## src/rtl/dac_spi_receiver.sv

```systemverilog
// dac_spi_receiver: receives DAC control frames from an SPI master (mode 0,
// MSB first) clocked entirely by CLOCK_50.  Each SPI pin is synchronized,
// and edges are found on the synchronized copies.  A frame counts as valid
// only when exactly FRAME_BITS SCLK rising edges occur while CSB is low.
//
// Optional feature macro: DAC_RX_FRAME_ERR_EN
//   defined   -> malformed frames pulse frame_err and bump err_count (saturating)
//   undefined -> frame_err / err_count tied low, no error logic built
//
// state  | meaning
// -------+-----------------------------------------------------------
// IDLE   | bus idle, waiting for CSB falling edge
// SHIFT  | frame in progress, shifting DIN on SCLK rising edges
// RESYNC | after reset: wait for synchronizers to flush and CSB high

module dac_spi_receiver #(
    parameter int FRAME_BITS  = 16,
    parameter int SYNC_STAGES = 2
) (
    input  logic        CLOCK_50,
    input  logic        rst,
    input  logic        DAC_CSB,
    input  logic        DAC_SCLK,
    input  logic        DAC_DIN,
    output logic [3:0]  dac_ctrl,
    output logic [11:0] dac_code,
    output logic        frame_valid,
    output logic        busy,
    output logic        frame_err,
    output logic [7:0]  err_count
);

    localparam int SR_W  = (FRAME_BITS < 16) ? 16 : FRAME_BITS;
    localparam int CW    = $clog2(FRAME_BITS + 2);
    localparam int FLUSH = SYNC_STAGES + 1;
    localparam int FW    = $clog2(FLUSH + 1);

    localparam logic [CW-1:0] CNT_FULL = CW'(FRAME_BITS);
    localparam logic [CW-1:0] CNT_MAX  = CW'(FRAME_BITS + 1);

    typedef enum logic [1:0] {
        IDLE   = 2'd0,
        SHIFT  = 2'd1,
        RESYNC = 2'd2
    } state_t;

    state_t state_q, state_d;

    logic [SYNC_STAGES-1:0] csb_sync, sclk_sync, din_sync;
    logic                   csb_dly, sclk_dly;
    logic                   csb_s, sclk_s, din_s;
    logic                   csb_fall, csb_rise, sclk_rise;

    logic [FW-1:0]   flush_cnt;
    logic            flush_done;
    logic [CW-1:0]   bit_cnt, cnt_next;
    logic [SR_W-1:0] shift_reg;
    logic            start, shift_en, frame_ok, ok_pend;

    // Synchronizers plus one delay flop on CSB/SCLK; reset to the idle-bus level
    always_ff @(posedge CLOCK_50 or posedge rst) begin
        if (rst) begin
            csb_sync  <= '1;
            sclk_sync <= '1;
            din_sync  <= '1;
            csb_dly   <= 1'b1;
            sclk_dly  <= 1'b1;
        end else begin
            csb_sync  <= {csb_sync[SYNC_STAGES-2:0], DAC_CSB};
            sclk_sync <= {sclk_sync[SYNC_STAGES-2:0], DAC_SCLK};
            din_sync  <= {din_sync[SYNC_STAGES-2:0], DAC_DIN};
            csb_dly   <= csb_s;
            sclk_dly  <= sclk_s;
        end
    end

    assign csb_s     = csb_sync[SYNC_STAGES-1];
    assign sclk_s    = sclk_sync[SYNC_STAGES-1];
    assign din_s     = din_sync[SYNC_STAGES-1];
    assign csb_fall  = csb_dly & ~csb_s;
    assign csb_rise  = ~csb_dly & csb_s;
    assign sclk_rise = ~sclk_dly & sclk_s;

    // After reset the synchronizers still hold their forced-high value, so
    // RESYNC must not trust csb_s until the real pin level has flushed through;
    // otherwise a frame in progress would look like a fresh CSB falling edge.
    always_ff @(posedge CLOCK_50 or posedge rst) begin
        if (rst) begin
            flush_cnt <= FW'(FLUSH);
        end else if (flush_cnt != '0) begin
            flush_cnt <= flush_cnt - FW'(1);
        end
    end

    assign flush_done = (flush_cnt == '0);

    // A coincident SCLK edge is folded into the count before the frame-end test
    assign cnt_next = (sclk_rise && bit_cnt != CNT_MAX) ? bit_cnt + CW'(1) : bit_cnt;

    // State register
    always_ff @(posedge CLOCK_50 or posedge rst) begin
        if (rst) begin
            state_q <= RESYNC;
        end else begin
            state_q <= state_d;
        end
    end

    // Next-state and datapath controls
    always_comb begin
        state_d  = state_q;
        start    = 1'b0;
        shift_en = 1'b0;
        frame_ok = 1'b0;
        case (state_q)
            RESYNC: begin
                if (flush_done && csb_s) begin
                    state_d = IDLE;
                end
            end
            IDLE: begin
                if (csb_fall) begin
                    state_d = SHIFT;
                    start   = 1'b1;
                end
            end
            SHIFT: begin
                shift_en = sclk_rise;
                if (csb_rise) begin
                    state_d  = IDLE;
                    frame_ok = (cnt_next == CNT_FULL);
                end
            end
            default: state_d = RESYNC;
        endcase
    end

    assign busy = (state_q == SHIFT);

    // Shift register, bit counter and output capture one cycle after frame end
    always_ff @(posedge CLOCK_50 or posedge rst) begin
        if (rst) begin
            bit_cnt     <= '0;
            shift_reg   <= '0;
            ok_pend     <= 1'b0;
            frame_valid <= 1'b0;
            dac_ctrl    <= '0;
            dac_code    <= '0;
        end else begin
            ok_pend     <= frame_ok;
            frame_valid <= ok_pend;
            if (ok_pend) begin
                {dac_ctrl, dac_code} <= shift_reg[15:0];
            end
            if (start) begin
                bit_cnt   <= '0;
                shift_reg <= '0;
            end else if (shift_en) begin
                bit_cnt   <= cnt_next;
                shift_reg <= {shift_reg[SR_W-2:0], din_s};
            end
        end
    end

`ifdef DAC_RX_FRAME_ERR_EN
    logic frame_bad, bad_pend;

    assign frame_bad = (state_q == SHIFT) && csb_rise && (cnt_next != CNT_FULL);

    // Error pulse aligned with where frame_valid would have fired; saturating count
    always_ff @(posedge CLOCK_50 or posedge rst) begin
        if (rst) begin
            bad_pend  <= 1'b0;
            frame_err <= 1'b0;
            err_count <= '0;
        end else begin
            bad_pend  <= frame_bad;
            frame_err <= bad_pend;
            if (bad_pend && err_count != 8'hFF) begin
                err_count <= err_count + 8'd1;
            end
        end
    end
`else
    assign frame_err = 1'b0;
    assign err_count = 8'd0;
`endif

endmodule
```

## config.mk

```make
export PLATFORM = asap7
export DESIGN_NAME = dac_spi_receiver
export DESIGN_NICKNAME = d
export VERILOG_FILES = /design/src/rtl/dac_spi_receiver.sv
export SDC_FILE = /design/constraint.sdc
export NUM_CORES = 1
export LEC_CHECK = 0
export BUFFER_PORTS_ARGS = -buffer_cell BUFx2_ASAP7_75t_R
export CAP_MARGIN = 20
export CORE_AREA = 1 1 11 11.2
export CORNER = TC
export DETAILED_ROUTE_END_ITERATION = 7
export DIE_AREA = 0 0 12 12.2
export PLACE_DENSITY_LB_ADDON = 0.3
export SETUP_SLACK_MARGIN = 30.0
export SLEW_MARGIN = 15
export SYNTH_ARGS = -nofsm -noshare
export SYNTH_HDL_FRONTEND = slang
export SYNTH_SLANG_ARGS = --single-unit
```

## constraint.sdc

```tcl
# times in ps, capacitances in fF
create_clock -name CLOCK_50 -period 245 [get_ports CLOCK_50]
set_clock_uncertainty 15 [all_clocks]
set_input_delay 49 -clock CLOCK_50 [delete_from_list [all_inputs] [get_ports CLOCK_50]]
set_output_delay 49 -clock CLOCK_50 [all_outputs]
set_load 1 [all_outputs]
```

==> impl_metrics.env, run 1 <==
export IMPL_dpl_cell_count=366
export IMPL_die_h_um=12.2
export IMPL_ys_seq_elements=51
export IMPL_cp_cell_sequence="INVx2 -> BUFx6f -> AND2x4 -> BUFx6f"
export IMPL_clockBufferDepth=2
export IMPL_ys_top_cells_by_area="DFFASRHQNx1, NAND2x1, OA21x2, INVx1, OA211x2"
export IMPL_slew_headroom_pct=67.0
export IMPL_vias_per_cell=5.51
export IMPL_root_buffer="BUFx2"
export IMPL_setup_tns_ps=-97.0
export IMPL_grt_pass1_wl_um=943
export IMPL_fill_cells=511
export IMPL_tightest_slew_ps=105
export IMPL_critPathMostFrequentCell="BUFx6f"
export IMPL_hold_viol_final=0
export IMPL_num_antenna_cells=0
export IMPL_grt_max_degree=36
export IMPL_max_stage_delay_ps=72
export IMPL_layout_nets=349
export IMPL_ios=32
export IMPL_period_minus_slack_ps=263
export IMPL_grt_setup_unrepaired="true"
export IMPL_peakVddDrop_uv=2940
export IMPL_synth_most_common_cell="DFFASRHQNx1"
export IMPL_clk_pin_slew_ps=43
export IMPL_gp_congestion=0.521
export IMPL_io_buffers=22
export IMPL_drt_iter0_markers=51
export IMPL_start_util_pct=34.1
export IMPL_die_area_um2=146
export IMPL_cts_made_buffers=5
export IMPL_hold_path_class="input port to async pin"
export IMPL_yosysUniqueCellTypes=33
export IMPL_clock_fmax_mhz=3810
export IMPL_clk_insertion_delay_late_ps=56
export IMPL_grt_overflow_total=0
export IMPL_num_vias=2302
export IMPL_cp_start_kind="flip-flop"
export IMPL_cts_sinks=51
export IMPL_cp_end_kind="output pin"
export IMPL_seq_area_frac_synth_pct=57.2
export IMPL_final_layout_size_suffix_gt1_share_pct=41.3
export IMPL_fin_ws_ps=-17.6
export IMPL_drc=0
export IMPL_largest_reg_flops=16
export IMPL_post_route_period_util_pct=107
export IMPL_async_flop_share_pct=100
export IMPL_wl_per_cell_um=1.38
export IMPL_synth_top_area_share_pct=57.2
export IMPL_synth_area_um2=33.8
export IMPL_avgSynthCellArea_um2=0.157
export IMPL_cts_tree="done"
export IMPL_dpl_cell_area_um2=40.0
export IMPL_h_tree_depth=2
export IMPL_crit_type="flip-flop to output pin"
export IMPL_core_area_um2=99.3
export IMPL_final_antenna_net_count=0
export IMPL_layout_area_seq_um2=19.3
export IMPL_max_cap_violations=0
export IMPL_ys_warnings_count=1
export IMPL_slowest_stage="DFFASRHQNx1"
export IMPL_cp_required_ps=181
export IMPL_netlist_instances=216
export IMPL_violations="negative setup slack"
export IMPL_track_usage_pct=4.78
export IMPL_status="complete, but fails checks"
export IMPL_chipWidth_um=12
export IMPL_wirelength_um=578
export IMPL_stdcell_area_um2=45.3
export IMPL_setup_viol=17
export IMPL_rows=37
export IMPL_final_core_util_pct=45.6
export IMPL_critical_path_arrival_ps=199
export IMPL_crit_fanout=3
export IMPL_p_leak_uw=0.0370
export IMPL_ys_top_cells_by_count="DFFASRHQNx1, INVx1, NAND2x1"
export IMPL_hpwlAfterDp_um=378
export IMPL_multi_input_area_um2=11.4
export IMPL_area_delta_synth_final_pct=33.8
export IMPL_ys_flop_type="DFFASRHQNx1"
export IMPL_pwr_density_cell_nw_per_um2=8310
export IMPL_yosysTopAreaCell="DFFASRHQNx1"
export IMPL_slew_violations=0
export IMPL_grt_pass1_vias=2065
export IMPL_dr_pass1_iters=4
export IMPL_totalPowerFinal_uw=376
export IMPL_post_layout_nonfiller_instances=418
==> layout make-up <==
cell class              count  area share (%)
flip-flops and latches     51            42.7
multi-input cells         105            25.2
repair buffers             78            16.0
clock inverters             1           0.161
well taps                  74            4.77
clock buffers               6           0.966
tie cells                  60            5.80
inverters                  43            4.38
==> cell usage in the layout, fill, tap and decap left out, drive strengths merged, types with 3 or more instances in the layout <==
master / instances
BUF: 84
DFFASRHQN: 51
TIEHI: 51
INV: 44
NAND2: 29
OA21: 18
OA211: 13
TIELO: 9
OAI22: 8
AND4: 6
OR4: 4
NOR2: 4
AND5: 3
AND2: 3
AO21: 3
==> where the power goes <==
part / switching, uW / internal, uW / total [uW]
registers: 13.8 / 179 / 193
clock network: 74.7 / 26.8 / 101
logic: 43.2 / 38.5 / 81.7
==> critical path, delay by kind of cell, from the launching register on <==
family / cells / cell delay [ps]
flops: 1 / 72
simple gates: 1 / 18
buf+inv: 3 / 51
==> worst paths after layout <==
path / start / to / slack [ps] / cells past startpoint
max: state_q[0] / busy / -18 / 4
min: rst / shift_reg[2] / 5 / 3
max reg2reg: state_q[1] / shift_reg[1] / -9 / 6
min reg2reg: sclk_sync[0] / sclk_sync[1] / 26 / 1
max in group asynchronous: rst / dac_code[5] / 125 / 4
min in group CLOCK_50: DAC_DIN / din_sync[0] / 19 / 4
==> stage by stage <==
stage	hold slack, ps	setup WS [ps]
floorplan	23.6	0.155
global route	4.95	-25.9
CTS	1.13	-27.8
detailed placement	32.0	4.19
global placement	31.9	8.40
finish	4.70	-17.6
==> metal layers <==
metal	global-route usage, %	routed length (um)
M2	11.0	240
M3	9.71	285
M4	1.47	37
M5	1.21	15
M6	0	0
M7	0	0
==> kinds of logic (layout without fill, tap and decap cells) <==
group	after synthesis	in the layout	synth area share [%]
compound gates	46	46	15.9
xor+xnor	2	2	0.991
fa+ha+maj	1	1	0.388
simple gates	54	56	15.1
buf+inv	60	128	10.2
other cells	2	60	0.259
flops	51	51	57.2
==> timing repair <==
| item | in CTS | in global routing |
|---|---|---|
| resized for setup | 26 | 7 |
| hold buffers | 7 | 3 |
| pin swaps | 20 | 7 |
| hold endpoints to repair | 12 | 3 |
| cloned | 3 | 1 |
| endpoints found under the setup margin | 40 | 40 |
| setup buffers | 23 | 8 |
Power figures use the tool's default switching activity.
==> run 2: changes to the inputs <==
--- a/config.mk
+++ b/config.mk
@@ -7,10 +7,10 @@
 export LEC_CHECK = 0
 export BUFFER_PORTS_ARGS = -buffer_cell BUFx2_ASAP7_75t_R
 export CAP_MARGIN = 20
-export CORE_AREA = 1 1 11 11.2
+export CORE_AREA = 1 1 11.8 12
 export CORNER = TC
 export DETAILED_ROUTE_END_ITERATION = 7
-export DIE_AREA = 0 0 12 12.2
+export DIE_AREA = 0 0 12.8 13
 export PLACE_DENSITY_LB_ADDON = 0.3
 export SETUP_SLACK_MARGIN = 30.0
 export SLEW_MARGIN = 15
==> impl_metrics.env, run 2 (synthesis results as in run 1) <==
export IMPL_multi_input_area_um2=11.4
export IMPL_clk_insertion_delay_late_ps=58
export IMPL_worstHoldPathCells=3
export IMPL_final_layout_size_suffix_gt1_share_pct=41.4
export IMPL_dr_pass1_iters=2
export IMPL_grt_max_degree=27
export IMPL_cts_sinks=51
export IMPL_wl_per_cell_um=1.30
export IMPL_clockBufferDepth=2
export IMPL_layout_nets=347
export IMPL_hold_path_class="input port to flip-flop"
export IMPL_start_util_pct=29.1
export IMPL_period_minus_slack_ps=249
export IMPL_drt_iter0_markers=50
export IMPL_root_buffer="BUFx4"
export IMPL_totalPowerFinal_uw=412
export IMPL_violations="negative setup slack"
export IMPL_num_vias=2251
export IMPL_clk_pin_slew_ps=28
export IMPL_pwr_density_cell_nw_per_um2=9030
export IMPL_peakVddDrop_uv=3620
export IMPL_p_leak_uw=0.0371
export IMPL_vias_per_cell=5.32
export IMPL_gp_congestion=0.527
export IMPL_io_buffers=22
export IMPL_cp_start_kind="flip-flop"
export IMPL_grt_overflow_total=0
export IMPL_crit_fanout=7
export IMPL_crit_type="flip-flop to flip-flop"
export IMPL_mostFrequentLayoutCells="BUFx3, DFFASRHQNx1, TIEHIx1"
export IMPL_largest_reg_flops=16
export IMPL_cp_end_kind="flip-flop"
export IMPL_setup_viol=14
export IMPL_grt_pass1_vias=2006
export IMPL_hpwlAfterDp_um=370
export IMPL_status="complete, but fails checks"
export IMPL_final_antenna_net_count=0
export IMPL_slew_violations=0
export IMPL_hold_viol_final=0
export IMPL_grt_setup_unrepaired="true"
export IMPL_cts_tree="done"
export IMPL_slew_headroom_pct=68.1
export IMPL_cp_required_ps=285
export IMPL_num_antenna_cells=0
export IMPL_post_route_period_util_pct=102
export IMPL_drc=0
export IMPL_clock_fmax_mhz=4010
export IMPL_ios=32
export IMPL_setup_tns_ps=-35.7
export IMPL_area_delta_synth_final_pct=34.8
export IMPL_track_usage_pct=4.18
export IMPL_critical_path_arrival_ps=289
export IMPL_tightest_slew_ps=102
export IMPL_wirelength_um=549
export IMPL_die_h_um=13
export IMPL_layout_commonest_cell="BUFx3"
export IMPL_grt_pass1_wl_um=923
export IMPL_core_area_um2=116
export IMPL_cts_made_buffers=5
export IMPL_layout_area_seq_um2=19.3
export IMPL_fill_cells=591
export IMPL_max_cap_violations=0
export IMPL_die_area_um2=166
export IMPL_chipWidth_um=12.8
export IMPL_r2r_cells=6
export IMPL_rows=40
export IMPL_fin_ws_ps=-4.47
export IMPL_h_tree_depth=2
## run 2: changes by cell type in the layout (fill, tap and decap cells not counted), sizes merged
cell,previous run,this run
BUF,84,82
INV,44,45
## run 2: power by group
part	total (uW)	switching, uW	internal [uW]
registers	195	14.7	180
logic	80.5	41.6	38.9
clock network	137	81.2	55.5
## run 2: final timing paths
kind	startpoint	to	slack, ps
worst max register to register	state_q[0]	shift_reg[7]	-4
worst min-delay path	DAC_CSB	csb_sync[0]	6
min in group asynchronous	rst	din_sync[1]	10
worst max-delay path	state_q[0]	shift_reg[7]	-4
worst min register to register	din_sync[0]	din_sync[1]	31
max in group asynchronous	rst	shift_reg[8]	136
## run 2: metrics by stage
step / instances / utilization, % / worst slack, ps / cell area, um^2 / hold WS (ps)
finish: 423 / 39.3 / -4.47 / 45.6 / 5.52
global route: 423 / 39.3 / -11.0 / 45.6 / 2.16
CTS: 417 / 38.7 / -6.44 / 44.9 / 4.21
detailed placement: 374 / 34.9 / 4.28 / 40.5 / 32.5
global placement: 374 / 34.9 / 4.71 / 40.5 / 31.9
floorplan: 274 / - / 0.155 / 36.5 / 23.6
## run 2: timing repair
item,4_1_cts,5_1_grt
pin swaps,14,9
setup endpoints to repair,39,40
hold buffers,8,0
setup buffers,23,6
hold endpoints to repair,5,0
cloned,4,0
resized for setup,27,5
## run 2: critical path, cell delays in order (launching register included)
cell and delay [ps]:
DFFASRHQNx1 72, INVx2 17, BUFx3 20, AND4x2 47, BUFx6f 28, NAND2x1 9, OA211x2 35
## run 2: metal layers
layer  part of all wire [%]  vias to the layer above  global-route usage [%]  routed length (um)
M1                        -                      883                       -                   -
M2                       43                     1235                    10.2                 236
M3                       46                      106                    7.66                 252
M4                      8.2                       27                    1.56                  45
M5                      2.6                        0                    1.15                  14
M6                        0                        0                       0                   0
M7                        0                        -                       0                   0
## run 2: layout make-up
cell class / count / share of cell area [%]
Multi-Input combinational cell: 105 / 25.1
Tap cell: 80 / 5.12
Sequential cell: 51 / 42.4
Clock buffer: 6 / 1.50
Inverter: 43 / 4.38
Timing Repair Buffer: 76 / 15.3
Clock inverter: 2 / 0.416
Tie cell: 60 / 5.75
==> run 3: changes to the inputs <==
--- a/config.mk
+++ b/config.mk
@@ -12,6 +12,7 @@
 export DETAILED_ROUTE_END_ITERATION = 7
 export DIE_AREA = 0 0 12.8 13
 export PLACE_DENSITY_LB_ADDON = 0.3
+export REMOVE_ABC_BUFFERS = 1
 export SETUP_SLACK_MARGIN = 30.0
 export SLEW_MARGIN = 15
 export SYNTH_ARGS = -nofsm -noshare
==> impl_metrics.env, run 3 (synthesis results as in run 1) <==
export IMPL_area_delta_synth_final_pct=35.2
export IMPL_p_clk_share_pct=29.6
export IMPL_grt_setup_unrepaired="true"
export IMPL_violations="negative setup slack"
export IMPL_dpl_cell_area_um2=40.5
export IMPL_fill_cells=592
export IMPL_root_buffer="BUFx4"
export IMPL_stdcell_area_um2=45.7
export IMPL_combPwrFrac_pct=21.4
export IMPL_crit_family="flip-flops"
export IMPL_mostFrequentLayoutCells="BUFx3, DFFASRHQNx1, TIEHIx1"
export IMPL_num_vias=2271
export IMPL_num_antenna_cells=0
export IMPL_layout_nets=347
export IMPL_vias_per_cell=5.38
export IMPL_dpl_cell_count=375
export IMPL_hold_path_class="input port to flip-flop"
export IMPL_seq_power_share_pct=49.0
export IMPL_chipWidth_um=12.8
export IMPL_track_usage_pct=4.39
export IMPL_max_stage_delay_ps=70
export IMPL_clockBufferDepth=2
export IMPL_status="complete, but fails checks"
export IMPL_drc=0
export IMPL_crit_type="flip-flop to flip-flop"
export IMPL_path_buf_inv=3
export IMPL_final_layout_size_suffix_gt1_share_pct=41.8
export IMPL_cts_sinks=51
export IMPL_io_buffers=22
export IMPL_cp_cell_sequence="INVx2 -> BUFx6f -> AND4x2 -> BUFx6f -> NAND2x1 -> OA211x2"
export IMPL_critical_path_arrival_ps=286
export IMPL_die_area_um2=166
export IMPL_p_leak_uw=0.0371
export IMPL_final_antenna_net_count=0
export IMPL_post_layout_nonfiller_instances=422
export IMPL_peakVddDrop_uv=3900
export IMPL_grt_pass1_vias=2132
export IMPL_fin_ws_ps=-3.31
export IMPL_cts_tree="done"
export IMPL_tightest_slew_ps=118
export IMPL_die_h_um=13
export IMPL_cp_end_kind="flip-flop"
export IMPL_max_cap_violations=0
export IMPL_grt_pass1_wl_um=963
export IMPL_crit_fanout=7
export IMPL_wirelength_um=576
export IMPL_ios=32
export IMPL_slowest_stage="DFFASRHQNx1"
export IMPL_clock_fmax_mhz=4030
export IMPL_clk_insertion_delay_late_ps=58
export IMPL_period_minus_slack_ps=248
export IMPL_grt_max_degree=22
export IMPL_intPower_uw=264
export IMPL_grt_overflow_total=0
export IMPL_dr_pass1_iters=3
export IMPL_pwr_density_cell_nw_per_um2=8650
export IMPL_clk_pin_slew_ps=27
export IMPL_slew_violations=0
export IMPL_hpwlAfterDp_um=383
export IMPL_hold_viol_final=0
export IMPL_start_util_pct=29.1
export IMPL_core_area_um2=116
export IMPL_wl_per_cell_um=1.36
export IMPL_p_sw_uw=132
export IMPL_cts_made_buffers=5
export IMPL_largest_reg_flops=16
export IMPL_post_route_period_util_pct=101
export IMPL_h_tree_depth=2
export IMPL_cp_start_kind="flip-flop"
export IMPL_setup_viol=15
export IMPL_critPathMostFrequentCell="BUFx6f"
export IMPL_rows=40
export IMPL_cp_required_ps=283
export IMPL_layout_commonest_cell="BUFx3"
export IMPL_slew_headroom_pct=63.3
export IMPL_drt_iter0_markers=41
export IMPL_switching_share_pct=33.3
export IMPL_gp_congestion=0.531
[run 3: metrics by stage]
stage | total power [uW] | utilization, % | setup TNS, ps | worst slack (ps) | hold WS, ps
final | 395 | 39.4 | -30.5 | -3.31 | 6.10
after global placement | 269 | 34.9 | 0 | 7.30 | 31.7
after floorplan | 250 | - | -699 | -46.9 | 23.6
after global routing | 412 | 39.4 | -133 | -9.22 | 3.38
after CTS | 395 | 38.2 | -7.67 | -3.14 | 5.71
after detailed placement | 269 | 34.9 | 0 | 5.39 | 32.2
[run 3: final timing paths]
| path | startpoint | to | slack (ps) | cells after the start |
|---|---|---|---|---|
| hold reg to reg | din_sync[0] | din_sync[1] | 31 | 1 |
| hold / removal | DAC_DIN | din_sync[0] | 6 | 3 |
| max in group asynchronous | rst | shift_reg[8] | 119 | 4 |
| min in group asynchronous | rst | dac_ctrl[2] | 10 | 3 |
| setup / recovery | state_q[0] | shift_reg[13] | -3 | 6 |
| setup reg to reg | state_q[0] | shift_reg[13] | -3 | 6 |
[run 3: cell type report]
type	count	area (um^2)	area share, %
clock buffer	6	0.583	1.28
clock inverter	1	0.0729	0.159
inverter	43	2.04	4.46
multi-input combinational	105	11.7	25.5
sequential	51	19.3	42.3
tap	80	2.33	5.10
tie	60	2.62	5.74
timing repair buffer	76	7.07	15.5
[run 3: worst register-to-register path: stages (launching register included)]
cell and delay [ps]:
DFFASRHQNx1 70, INVx2 19, BUFx6f 20, AND4x2 48, BUFx6f 28, NAND2x1 9
OA211x2 35
[run 3: power by group through the flow]
stage / Sequential (uW) / Combinational, uW / Clock [uW]
after floorplan: 200 / 49.8 / 0
after global placement: 199 / 69.8 / 0
after detailed placement: 199 / 70.2 / 0
after CTS: 194 / 80.6 / 121
after global routing: 195 / 89.8 / 128
final: 194 / 84.7 / 117
[run 3: layer usage]
metal,routed length [um],global-route usage (%),share of wire (%),vias to the layer above
M7,0,0,0,-
M6,0,0,0,0
M5,17,1.15,3.0,0
M4,42,1.53,7.3,25
M3,285,8.89,49,98
M2,231,9.86,40,1266
M1,-,-,-,882
[run 3: timing repair]
action                                 CTS  global route
setup endpoints to repair               39            40
gates resized for setup                 26             9
endpoints found under the hold margin   10             0
setup buffers                           20            10
hold buffers                             7             0
cloned                                   3             0
pin swaps                               20             8
